**src/rtl/key_debounce_dual.sv**
```systemverilog
// key_debounce_dual: two independent push-button conditioners.
//
// Each channel takes a raw, bouncing, active-low key and produces a clean
// level that is safe to use as a clock pin of a downstream flip-flop. It also
// produces one-cycle pulses on accepted press and release. One press yields
// exactly one falling edge on KOUTn.
//
// Ports:
//   CLK          system clock, all logic on the rising edge
//   RST          synchronous, active-high reset
//   KEY1, KEY2   raw keys (asynchronous, active-low, idle high)
//   KOUT1, KOUT2 debounced levels (idle high, low while pressed)
//   KNEG1, KNEG2 one-cycle pulse when KOUTn goes 1->0 (accepted press)
//   KPOS1, KPOS2 one-cycle pulse when KOUTn goes 0->1 (accepted release)
//
// Parameters:
//   DEB_CYCLES   consecutive cycles a new synchronized level must persist
//                before it is accepted (>= 2)
//   CW           counter width, 2**CW >= DEB_CYCLES

module key_debounce_chan #(
  parameter int DEB_CYCLES = 1000000,
  parameter int CW         = 20
) (
  input  logic clk,
  input  logic rst,
  input  logic key,
  output logic kout,
  output logic kneg,
  output logic kpos
);

  typedef enum logic [1:0] {
    IDLE_HI,
    CNT_LO,
    IDLE_LO,
    CNT_HI
  } state_t;

  localparam logic [CW-1:0] CNT_LAST = CW'(DEB_CYCLES - 1);

  state_t        state, state_nxt;
  logic [CW-1:0] cnt, cnt_nxt;
  logic          kout_nxt, kneg_nxt, kpos_nxt;
  logic          sync0, sync1;

  always_ff @(posedge clk) begin
    if (rst) begin
      sync0 <= 1'b1;
      sync1 <= 1'b1;
      state <= IDLE_HI;
      cnt   <= '0;
      kout  <= 1'b1;
      kneg  <= 1'b0;
      kpos  <= 1'b0;
    end else begin
      // synchronizer stage: only sync1 is trusted downstream
      sync0 <= key;
      sync1 <= sync0;
      // debounce stage
      state <= state_nxt;
      cnt   <= cnt_nxt;
      kout  <= kout_nxt;
      kneg  <= kneg_nxt;
      kpos  <= kpos_nxt;
    end
  end

  // The counter is seeded with 1 on the first cycle of a new level, so the
  // acceptance compare at DEB_CYCLES-1 fires on the DEB_CYCLES-th
  // consecutive synchronized cycle. Any reversion restarts from zero.
  always_comb begin
    state_nxt = state;
    cnt_nxt   = cnt;
    kout_nxt  = kout;
    kneg_nxt  = 1'b0;
    kpos_nxt  = 1'b0;
    case (state)
      IDLE_HI: begin
        if (!sync1) begin
          state_nxt = CNT_LO;
          cnt_nxt   = CW'(1);
        end else begin
          cnt_nxt   = '0;
        end
      end
      CNT_LO: begin
        if (sync1) begin
          state_nxt = IDLE_HI;
          cnt_nxt   = '0;
        end else if (cnt == CNT_LAST) begin
          state_nxt = IDLE_LO;
          cnt_nxt   = '0;
          kout_nxt  = 1'b0;
          kneg_nxt  = 1'b1;
        end else begin
          cnt_nxt   = cnt + CW'(1);
        end
      end
      IDLE_LO: begin
        if (sync1) begin
          state_nxt = CNT_HI;
          cnt_nxt   = CW'(1);
        end else begin
          cnt_nxt   = '0;
        end
      end
      CNT_HI: begin
        if (!sync1) begin
          state_nxt = IDLE_LO;
          cnt_nxt   = '0;
        end else if (cnt == CNT_LAST) begin
          state_nxt = IDLE_HI;
          cnt_nxt   = '0;
          kout_nxt  = 1'b1;
          kpos_nxt  = 1'b1;
        end else begin
          cnt_nxt   = cnt + CW'(1);
        end
      end
      default: begin
        state_nxt = IDLE_HI;
        cnt_nxt   = '0;
        kout_nxt  = 1'b1;
      end
    endcase
  end

endmodule

module key_debounce_dual #(
  parameter int DEB_CYCLES = 1000000,
  parameter int CW         = 20
) (
  input  logic CLK,
  input  logic RST,
  input  logic KEY1,
  input  logic KEY2,
  output logic KOUT1,
  output logic KOUT2,
  output logic KNEG1,
  output logic KNEG2,
  output logic KPOS1,
  output logic KPOS2
);

  // Channels share nothing but clock and reset.
  key_debounce_chan #(
    .DEB_CYCLES (DEB_CYCLES),
    .CW         (CW)
  ) u_ch1 (
    .clk  (CLK),
    .rst  (RST),
    .key  (KEY1),
    .kout (KOUT1),
    .kneg (KNEG1),
    .kpos (KPOS1)
  );

  key_debounce_chan #(
    .DEB_CYCLES (DEB_CYCLES),
    .CW         (CW)
  ) u_ch2 (
    .clk  (CLK),
    .rst  (RST),
    .key  (KEY2),
    .kout (KOUT2),
    .kneg (KNEG2),
    .kpos (KPOS2)
  );

endmodule

```
**config.mk**
```make
export PLATFORM = asap7
export DESIGN_NAME = key_debounce_dual
export DESIGN_NICKNAME = d
export VERILOG_FILES = /design/src/rtl/key_debounce_dual.sv
export SDC_FILE = /design/constraint.sdc
export NUM_CORES = 1
export LEC_CHECK = 0
export BUFFER_PORTS_ARGS = -buffer_cell BUFx4_ASAP7_75t_R
export CORE_UTILIZATION = 60
export CORNER = BC
export CTS_CLUSTER_DIAMETER = 15
export DETAILED_ROUTE_END_ITERATION = 8
export HOLD_SLACK_MARGIN = 2.0
export PLACE_DENSITY = 0.88
export SLEW_MARGIN = 15
export SYNTH_ARGS = -nofsm -noshare
export SYNTH_HDL_FRONTEND = slang
export SYNTH_SLANG_ARGS = --single-unit
```
**constraint.sdc**
```tcl
# times in ps, capacitances in fF
create_clock -name CLK -period 310 [get_ports CLK]
set_input_delay 15.5 -clock CLK [delete_from_list [all_inputs] [get_ports CLK]]
set_output_delay 15.5 -clock CLK [all_outputs]
set_load 0.5 [all_outputs]
```
==> results of run 1 <==
## synth_stat cells (all sizes together)
cell type   n  share of area
NOR2       11          0.029
AND5        4          0.014
OR4         7          0.022
AND2       11          0.029
NAND2      29          0.076
OAI21       7          0.024
OR3        16          0.046
OA211       4          0.014
OR2        16          0.044
AO21        5          0.013
OA21        2         0.0061
INV        18          0.024
OR5         7          0.025
AND3       29          0.076
XOR2        8          0.038
AND4        6          0.018
BUF         7          0.017
XNOR2       1         0.0048
DFFHQN     54           0.47
AOI21       2         0.0070
## power groups by stage
stage	registers, W	logic, W	clock network [W]
after floorplan	0.000274	0.00000419	0
after global placement	0.000274	0.00000554	0
after global routing	0.000264	0.00000789	0.000173
final	0.000264	0.00000745	0.000166
after detailed placement	0.000274	0.00000555	0
after CTS	0.000264	0.00000743	0.000168
## layout make-up
type	instances	share of cell area
clock buffers	7	0.0249
inverters	18	0.0214
multi-input cells	165	0.441
well taps	54	0.0428
repair buffers	16	0.0388
flip-flops and latches	54	0.428
clock inverters	1	0.00317
## routing by layer
| metal | up-vias | share of wire |
|---|---|---|
| M3 | 64 | 0.50 |
| M2 | 1085 | 0.42 |
| M6 | 0 | 0 |
| M7 | - | 0 |
| M4 | 13 | 0.055 |
| M5 | 0 | 0.016 |
| M1 | 866 | - |
## worst max path at each step
stage | start | to | depth (start not counted)
2_1_floorplan | u_ch1.cnt[0]$_SDFF_PP0_ | u_ch1.cnt[17]$_SDFF_PP0_ | 6
4_1_cts | u_ch1.cnt[0]$_SDFF_PP0_ | u_ch1.cnt[13]$_SDFF_PP0_ | 5
3_3_place_gp | u_ch1.cnt[0]$_SDFF_PP0_ | u_ch1.cnt[13]$_SDFF_PP0_ | 5
6_report | u_ch1.cnt[0]$_SDFF_PP0_ | u_ch1.cnt[13]$_SDFF_PP0_ | 5
3_5_place_dp | u_ch1.cnt[0]$_SDFF_PP0_ | u_ch1.cnt[13]$_SDFF_PP0_ | 5
5_1_grt | u_ch1.cnt[0]$_SDFF_PP0_ | u_ch1.cnt[13]$_SDFF_PP0_ | 5
## kinds of logic (layout without fill, tap and decap cells)
| kind of cell | Yosys count | count (layout) | synth area share |
|---|---|---|---|
| AOI/OAI and AO/OA | 20 | 20 | 0.0647 |
| buffers and inverters | 25 | 42 | 0.0411 |
| and+or+nand+nor | 136 | 136 | 0.379 |
| DFF | 54 | 54 | 0.472 |
| xor gates and xnor gates | 9 | 9 | 0.0433 |
## state kept, by name, summed over array words and instances, names as in the netlist, 2 cells and up
| name | flops |
|---|---|
| u_ch2.state | 2 |
| u_ch1.state | 2 |
| u_ch2.cnt | 20 |
| u_ch1.cnt | 20 |
## worst max-delay path, delay by kind of cell, from the launching register on
family           cells  cell delay, ps
AND/OR/NAND/NOR      4             162
flip-flops           1              53
XOR/XNOR             1              25
## timing repair
action | CTS | global route
hold buffers | 7 | 0
setup buffers | 0 | 0
hold endpoints to repair | 14 | 0
gates resized for setup | 0 | 0
## stage by stage
step	cell area, um^2	total power (W)	cells	setup WS, ps	hold WS [ps]
detailed placement	35.3	0.000280	300	61.5	31.1
finish	36.8	0.000437	315	60.7	3.93
CTS	36.8	0.000439	315	59.9	2.91
floorplan	33.4	0.000278	244	82.4	20.1
global route	36.8	0.000445	315	55.5	2.44
global placement	35.3	0.000280	300	63.8	30.8
==> results.sh, run 1 <==
export IMPL_gr_total_overflow=0
export IMPL_critPathArrivalTime_ps=286
export IMPL_worst_pin_slew_ps=62.2
export IMPL_initial_utilization=0.619
export IMPL_comb_power_share=0.017
export IMPL_avgRoutedWirePerCell_um=1.38
export IMPL_synth_area_um2=33.4
export IMPL_io_pin_count=10
export IMPL_worstPathCellList="OR5x2, OR5x1, OR3x4, XOR2x2, AND2x2"
export IMPL_post_layout_util=0.683
export IMPL_wl_m3_um=219
export IMPL_post_route_cells_drive_above_1_share=0.280
export IMPL_multiInputGateArea_um2=16.3
export IMPL_globalRoutem3Util=0.134
export IMPL_largest_net_degree_at_the_start_of_global_routing=20
export IMPL_hold_violations=0
export IMPL_clock_path_buffers=2
export IMPL_dr_pass1_iters=4
export IMPL_cts_root_buffer_cell="BUFx2_ASAP7_75t_R"
export IMPL_ff2ff_path_depth=5
export IMPL_p_per_area_nw_per_um2=11900
export IMPL_die_h_um=9.46
export IMPL_core_area_um2=53.9
export IMPL_maxCapViolations=0
export IMPL_area_sequential_um2=15.7
export IMPL_vdd_ir_drop_max_mv=2.69
export IMPL_ff2ff_setup_slack_ps=61
export IMPL_routedLengthm2_um=184
export IMPL_final_period_minus_worst_setup_slack_ps=249
export IMPL_critical_path_slowest_cell="OR5x1_ASAP7_75t_R"
export IMPL_groute_layer_m4_usage=0.0217
export IMPL_final_max_slew_violation_count=0
export IMPL_r2r_start="u_ch1.cnt[0]$_SDFF_PP0_"
export IMPL_sw_ratio=0.214
export IMPL_post_syn_nets=248
export IMPL_grt_pass1_wl_um=767
export IMPL_area_growth_pct=10.4
export IMPL_detailroute_via_count=2028
export IMPL_gp_routability_congestion=0.536
export IMPL_cts_made_buffers=5
export IMPL_route_detailed_drc=0
export IMPL_synthCells=244
export IMPL_rsz0062_at_grt="false"
export IMPL_final_antenna_net_count=0
export IMPL_die_w_um=9.46
export IMPL_m2_usage=0.145
export IMPL_num_fill_cells=257
export IMPL_drt_vias_per_instance=6.44
export IMPL_finish_net_count=264
export IMPL_crit_reg2reg_capture="u_ch1.cnt[13]$_SDFF_PP0_"
export IMPL_m4_length_um=24
export IMPL_worst_skew_pair_late_latency_ps=44
export IMPL_setup_viol=0
export IMPL_clkSlewWorstSetupHoldPaths_ps=36
export IMPL_drt_iter0_markers=46
export IMPL_holdPathEnd="u_ch1.kout$_SDFFE_PP1P_"
export IMPL_fmaxAchievable_ghz=4.01
export IMPL_grt_busiest_layer="M2"
export IMPL_fp_dieArea_um2=89.5
export IMPL_post_synth_num_cell_types=27
export IMPL_power_leakage_nw=22.7
export IMPL_outcome="complete, no violations"
export IMPL_slew_headroom=0.805
export IMPL_placement_rows=27
export IMPL_crit_type="register to register"
export IMPL_insertedDiodeCount=0
export IMPL_detail_route_wirelength_um=435
export IMPL_grt_usage=0.0654
export IMPL_critical_path_max_fanout=11
export IMPL_timing_critical_path_from_type="register"
export IMPL_synthesis_area_per_instance_um2=0.137
export IMPL_dpl_hpwl_um=313
export IMPL_fin_tns_setup_ps=0
export IMPL_tritoncts_clock_tree="done"
export IMPL_io_buffer_count=9
export IMPL_final_common_cell="DFFHQNx1_ASAP7_75t_R"
export IMPL_critical_path_required_ps=346
export IMPL_sequentialPowerShare=0.604
export IMPL_worst_hold_path_num_cells=3
export IMPL_part_of_the_total_power_dissipated_in_the_clock_network=0.379
export IMPL_p_int_w=0.000343
export IMPL_netSwitchingPower_w=0.0000935
export IMPL_finClkSkew_ps=5.24
export IMPL_worstHoldStart="RST"
export IMPL_period_share=0.804
export IMPL_cp_slowest_stage_delay_ps=60
export IMPL_synth_sequential_area_ratio=0.472
export IMPL_clock_sinks=54
export IMPL_yosysWarnings=1
export IMPL_postSynthRegisterBits=54
export IMPL_worstHoldPathType="input pin to register"
export IMPL_crit_path_end_kind="register"
export IMPL_grt_pass1_vias=1894
export IMPL_clock_tree_htree_level_count=2
export IMPL_final_cell_mix="54 x DFFHQNx1_ASAP7_75t_R, 29 x NAND2x1_ASAP7_75t_R, 28 x AND3x1_ASAP7_75t_R, 18 x INVx1_ASAP7_75t_R, 14 x OR2x2_ASAP7_75t_R"
Power figures use the tool's default switching activity.
==> inputs of run 2 (changes only) <==
--- a/config.mk
+++ b/config.mk
@@ -5,13 +5,14 @@
 export SDC_FILE = /design/constraint.sdc
 export NUM_CORES = 1
 export LEC_CHECK = 0
+export ABC_AREA = 1
 export BUFFER_PORTS_ARGS = -buffer_cell BUFx4_ASAP7_75t_R
-export CORE_UTILIZATION = 60
+export CORE_UTILIZATION = 62
 export CORNER = BC
 export CTS_CLUSTER_DIAMETER = 15
 export DETAILED_ROUTE_END_ITERATION = 8
 export HOLD_SLACK_MARGIN = 2.0
-export PLACE_DENSITY = 0.88
+export PLACE_DENSITY = 0.9
 export SLEW_MARGIN = 15
 export SYNTH_ARGS = -nofsm -noshare
 export SYNTH_HDL_FRONTEND = slang
==> constraint.sdc (replaced) <==
# times in ps, capacitances in fF
create_clock -name CLK -period 230 [get_ports CLK]
set_input_delay 11.5 -clock CLK [delete_from_list [all_inputs] [get_ports CLK]]
set_output_delay 11.5 -clock CLK [all_outputs]
set_load 0.5 [all_outputs]
==> run 2 against run 1 <==
Net effect:
- sequential power rose by 35%
- critical path depth rose by 2
- design area rose by 34%
- hold slack improved by 12 ps
- area after synthesis rose by 36%
- die area rose by 25%
- critical path type unchanged
- critical endpoint is now u_ch1.cnt[14]$_SDFF_PP0_
==> results.sh, run 2 <==
export IMPL_outcome="complete, no violations"
export IMPL_drt_vias_per_instance=6.06
export IMPL_vdd_ir_drop_max_mv=3.57
export IMPL_finClkSkew_ps=6.46
export IMPL_yosysTopAreaCell="DFFHQNx1_ASAP7_75t_R"
export IMPL_period_share=0.909
export IMPL_final_max_slew_violation_count=0
export IMPL_gr_total_overflow=0
export IMPL_worstPathCellList="NOR2x2, NAND2x2, NOR2x1, NAND2x2, NOR3x1, XOR2x2, NOR2x2"
export IMPL_post_synth_top_count_cell="DFFHQNx1_ASAP7_75t_R"
export IMPL_clock_sinks=54
export IMPL_postSynthRegisterBits=54
export IMPL_worst_skew_pair_late_latency_ps=47
export IMPL_synth_area_top_cells="DFFHQNx1_ASAP7_75t_R 35%, NOR2x1_ASAP7_75t_R 9.8%, NAND2x1_ASAP7_75t_R 7.9%"
export IMPL_synth_top_cell_area_share=0.347
export IMPL_synth_area_um2=45.4
export IMPL_synth_sequential_area_ratio=0.347
export IMPL_tritoncts_clock_tree="done"
export IMPL_critical_path_slowest_cell="DFFHQNx1_ASAP7_75t_R"
export IMPL_io_pin_count=10
export IMPL_critPathArrivalTime_ps=243
export IMPL_crit_path_end_kind="register"
export IMPL_avgRoutedWirePerCell_um=1.45
export IMPL_rsz0062_at_grt="false"
export IMPL_clkSlewWorstSetupHoldPaths_ps=42
export IMPL_m2_usage=0.154
export IMPL_post_syn_nets=353
export IMPL_post_layout_util=0.694
export IMPL_post_synth_num_cell_types=31
export IMPL_fmaxAchievable_ghz=4.78
export IMPL_setup_viol=0
export IMPL_synthCells=349
export IMPL_grt_pass1_wl_mm=1.10
export IMPL_clock_path_buffers=2
export IMPL_maxCapViolations=0
export IMPL_grt_pass1_vias=2629
export IMPL_dr_pass1_iters=4
export IMPL_num_fill_cells=323
export IMPL_hold_violations=0
export IMPL_drt_iter0_markers=55
export IMPL_route_detailed_drc=0
export IMPL_detail_route_wirelength_um=631
export IMPL_largest_net_degree_at_the_start_of_global_routing=19
export IMPL_worst_pin_slew_ps=94.0
export IMPL_post_cts_repair_setup_buffers=0
export IMPL_initial_utilization=0.640
export IMPL_post_route_cells_drive_above_1_share=0.246
export IMPL_largest_registers="u_ch1.cnt (20), u_ch2.cnt (20)"
export IMPL_core_area_um2=71.0
export IMPL_worstHoldPathType="input pin to register"
export IMPL_final_period_minus_worst_setup_slack_ps=209
export IMPL_p_per_area_nw_per_um2=11000
export IMPL_dpl_hpwl_um=494
export IMPL_final_antenna_net_count=0
export IMPL_synthesis_area_per_instance_um2=0.130
export IMPL_fin_tns_setup_ps=0
export IMPL_fp_dieArea_um2=111
export IMPL_power_leakage_nw=28.2
export IMPL_synth_async_reset_ratio=0
export IMPL_io_buffer_count=9
export IMPL_grt_busiest_layer="M3"
export IMPL_final_cell_mix="54 x DFFHQNx1_ASAP7_75t_R, 51 x INVx1_ASAP7_75t_R, 51 x NOR2x1_ASAP7_75t_R, 41 x NAND2x1_ASAP7_75t_R, 21 x AND3x1_ASAP7_75t_R"
export IMPL_finish_net_count=377
export IMPL_insertedDiodeCount=0
export IMPL_timing_critical_path_from_type="register"
export IMPL_clock_tree_htree_level_count=2
export IMPL_detailroute_via_count=2643
export IMPL_die_h_um=10.6
export IMPL_gp_routability_congestion=0.533
export IMPL_cts_made_buffers=5
export IMPL_final_common_cell="DFFHQNx1_ASAP7_75t_R"
export IMPL_placement_rows=31
export IMPL_cts_resized=0
export IMPL_yosysWarnings=1
export IMPL_area_growth_pct=8.54
export IMPL_globalRoutem3Util=0.168
export IMPL_die_w_um=10.6
export IMPL_ys_flop_type="DFFHQNx1_ASAP7_75t_R"
export IMPL_netlist_top_cells_count="54 x DFFHQNx1_ASAP7_75t_R, 51 x INVx1_ASAP7_75t_R, 51 x NOR2x1_ASAP7_75t_R"
export IMPL_critical_path_max_fanout=5
export IMPL_cts_root_buffer_cell="BUFx2_ASAP7_75t_R"
export IMPL_crit_type="register to register"
export IMPL_groute_layer_m4_usage=0.0175
export IMPL_grt_usage=0.0749
export IMPL_cp_slowest_stage_delay_ps=60
export IMPL_critical_path_required_ps=264
export IMPL_slew_headroom=0.706
## run 2: final timing paths
path | startpoint | end | slack (ps) | cells after the start
worst max-delay path | u_ch1.cnt[0]$_SDFF_PP0_ | u_ch1.cnt[14]$_SDFF_PP0_ | 21 | 7
worst min-delay path | RST | u_ch2.cnt[0]$_SDFF_PP0_ | 16 | 5
worst max register to register | u_ch1.cnt[0]$_SDFF_PP0_ | u_ch1.cnt[14]$_SDFF_PP0_ | 21 | 7
worst min register to register | u_ch2.sync0$_SDFF_PP1_ | u_ch2.sync1$_SDFF_PP1_ | 33 | 1
## run 2: timing repair
item / CTS / global route
hold buffers: 8 / 1
endpoints found under the setup margin: 0 / 0
hold endpoints to repair: 7 / 1
## run 2: power by group
part	switching [W]	internal (W)
logic	0.00000773	0.00000846
clock network	0.000128	0.0000421
registers	0.00000289	0.000354
## run 2: cells by family (layout without fill, tap and decap cells)
group | count (synthesis) | in the layout | share of synthesized area
AND/OR/NAND/NOR | 185 | 185 | 0.445
buffers and inverters | 62 | 87 | 0.0748
flip-flops | 54 | 54 | 0.347
AO/OA/AOI/OAI | 32 | 32 | 0.0761
XOR/XNOR | 16 | 16 | 0.0568
## run 2: routing by layer
layer / part of all wire / wire length [um] / vias to the layer above
M1: - / - / 1135
M2: 0.37 / 234 / 1409
M3: 0.55 / 347 / 82
M4: 0.052 / 33 / 17
M5: 0.024 / 15 / 0
M6: 0 / 0 / 0
M7: 0 / 0 / -
## run 2: layout make-up
type	instances	area, um^2	area share
Tap cell	62	1.81	0.0367
Inverter	56	2.60	0.0527
Multi-Input combinational cell	233	26.3	0.533
Clock buffer	5	0.365	0.00740
Sequential cell	54	15.7	0.320
Timing Repair Buffer	23	2.01	0.0408
Clock inverter	3	0.496	0.0101
## run 2: critical path, delay by kind of cell (launching register included)
kind          cells  cell delay [ps]
xor+xnor          1               30
flops             1               60
simple gates      6              105
## run 2: through the flow
stage / setup WS [ps] / cells / hold slack, ps / power, W / cell area [um^2]
final: 21.0 / 436 / 15.9 / 0.000544 / 49.3
after global routing: 14.0 / 436 / 14.0 / 0.000555 / 49.3
after CTS: 22.6 / 435 / 2.19 / 0.000544 / 49.2
after detailed placement: 28.6 / 419 / 30.9 / 0.000383 / 47.8
after global placement: 32.3 / 419 / 30.5 / 0.000383 / 47.8
after floorplan: 34.0 / 349 / 16.1 / 0.000381 / 45.4
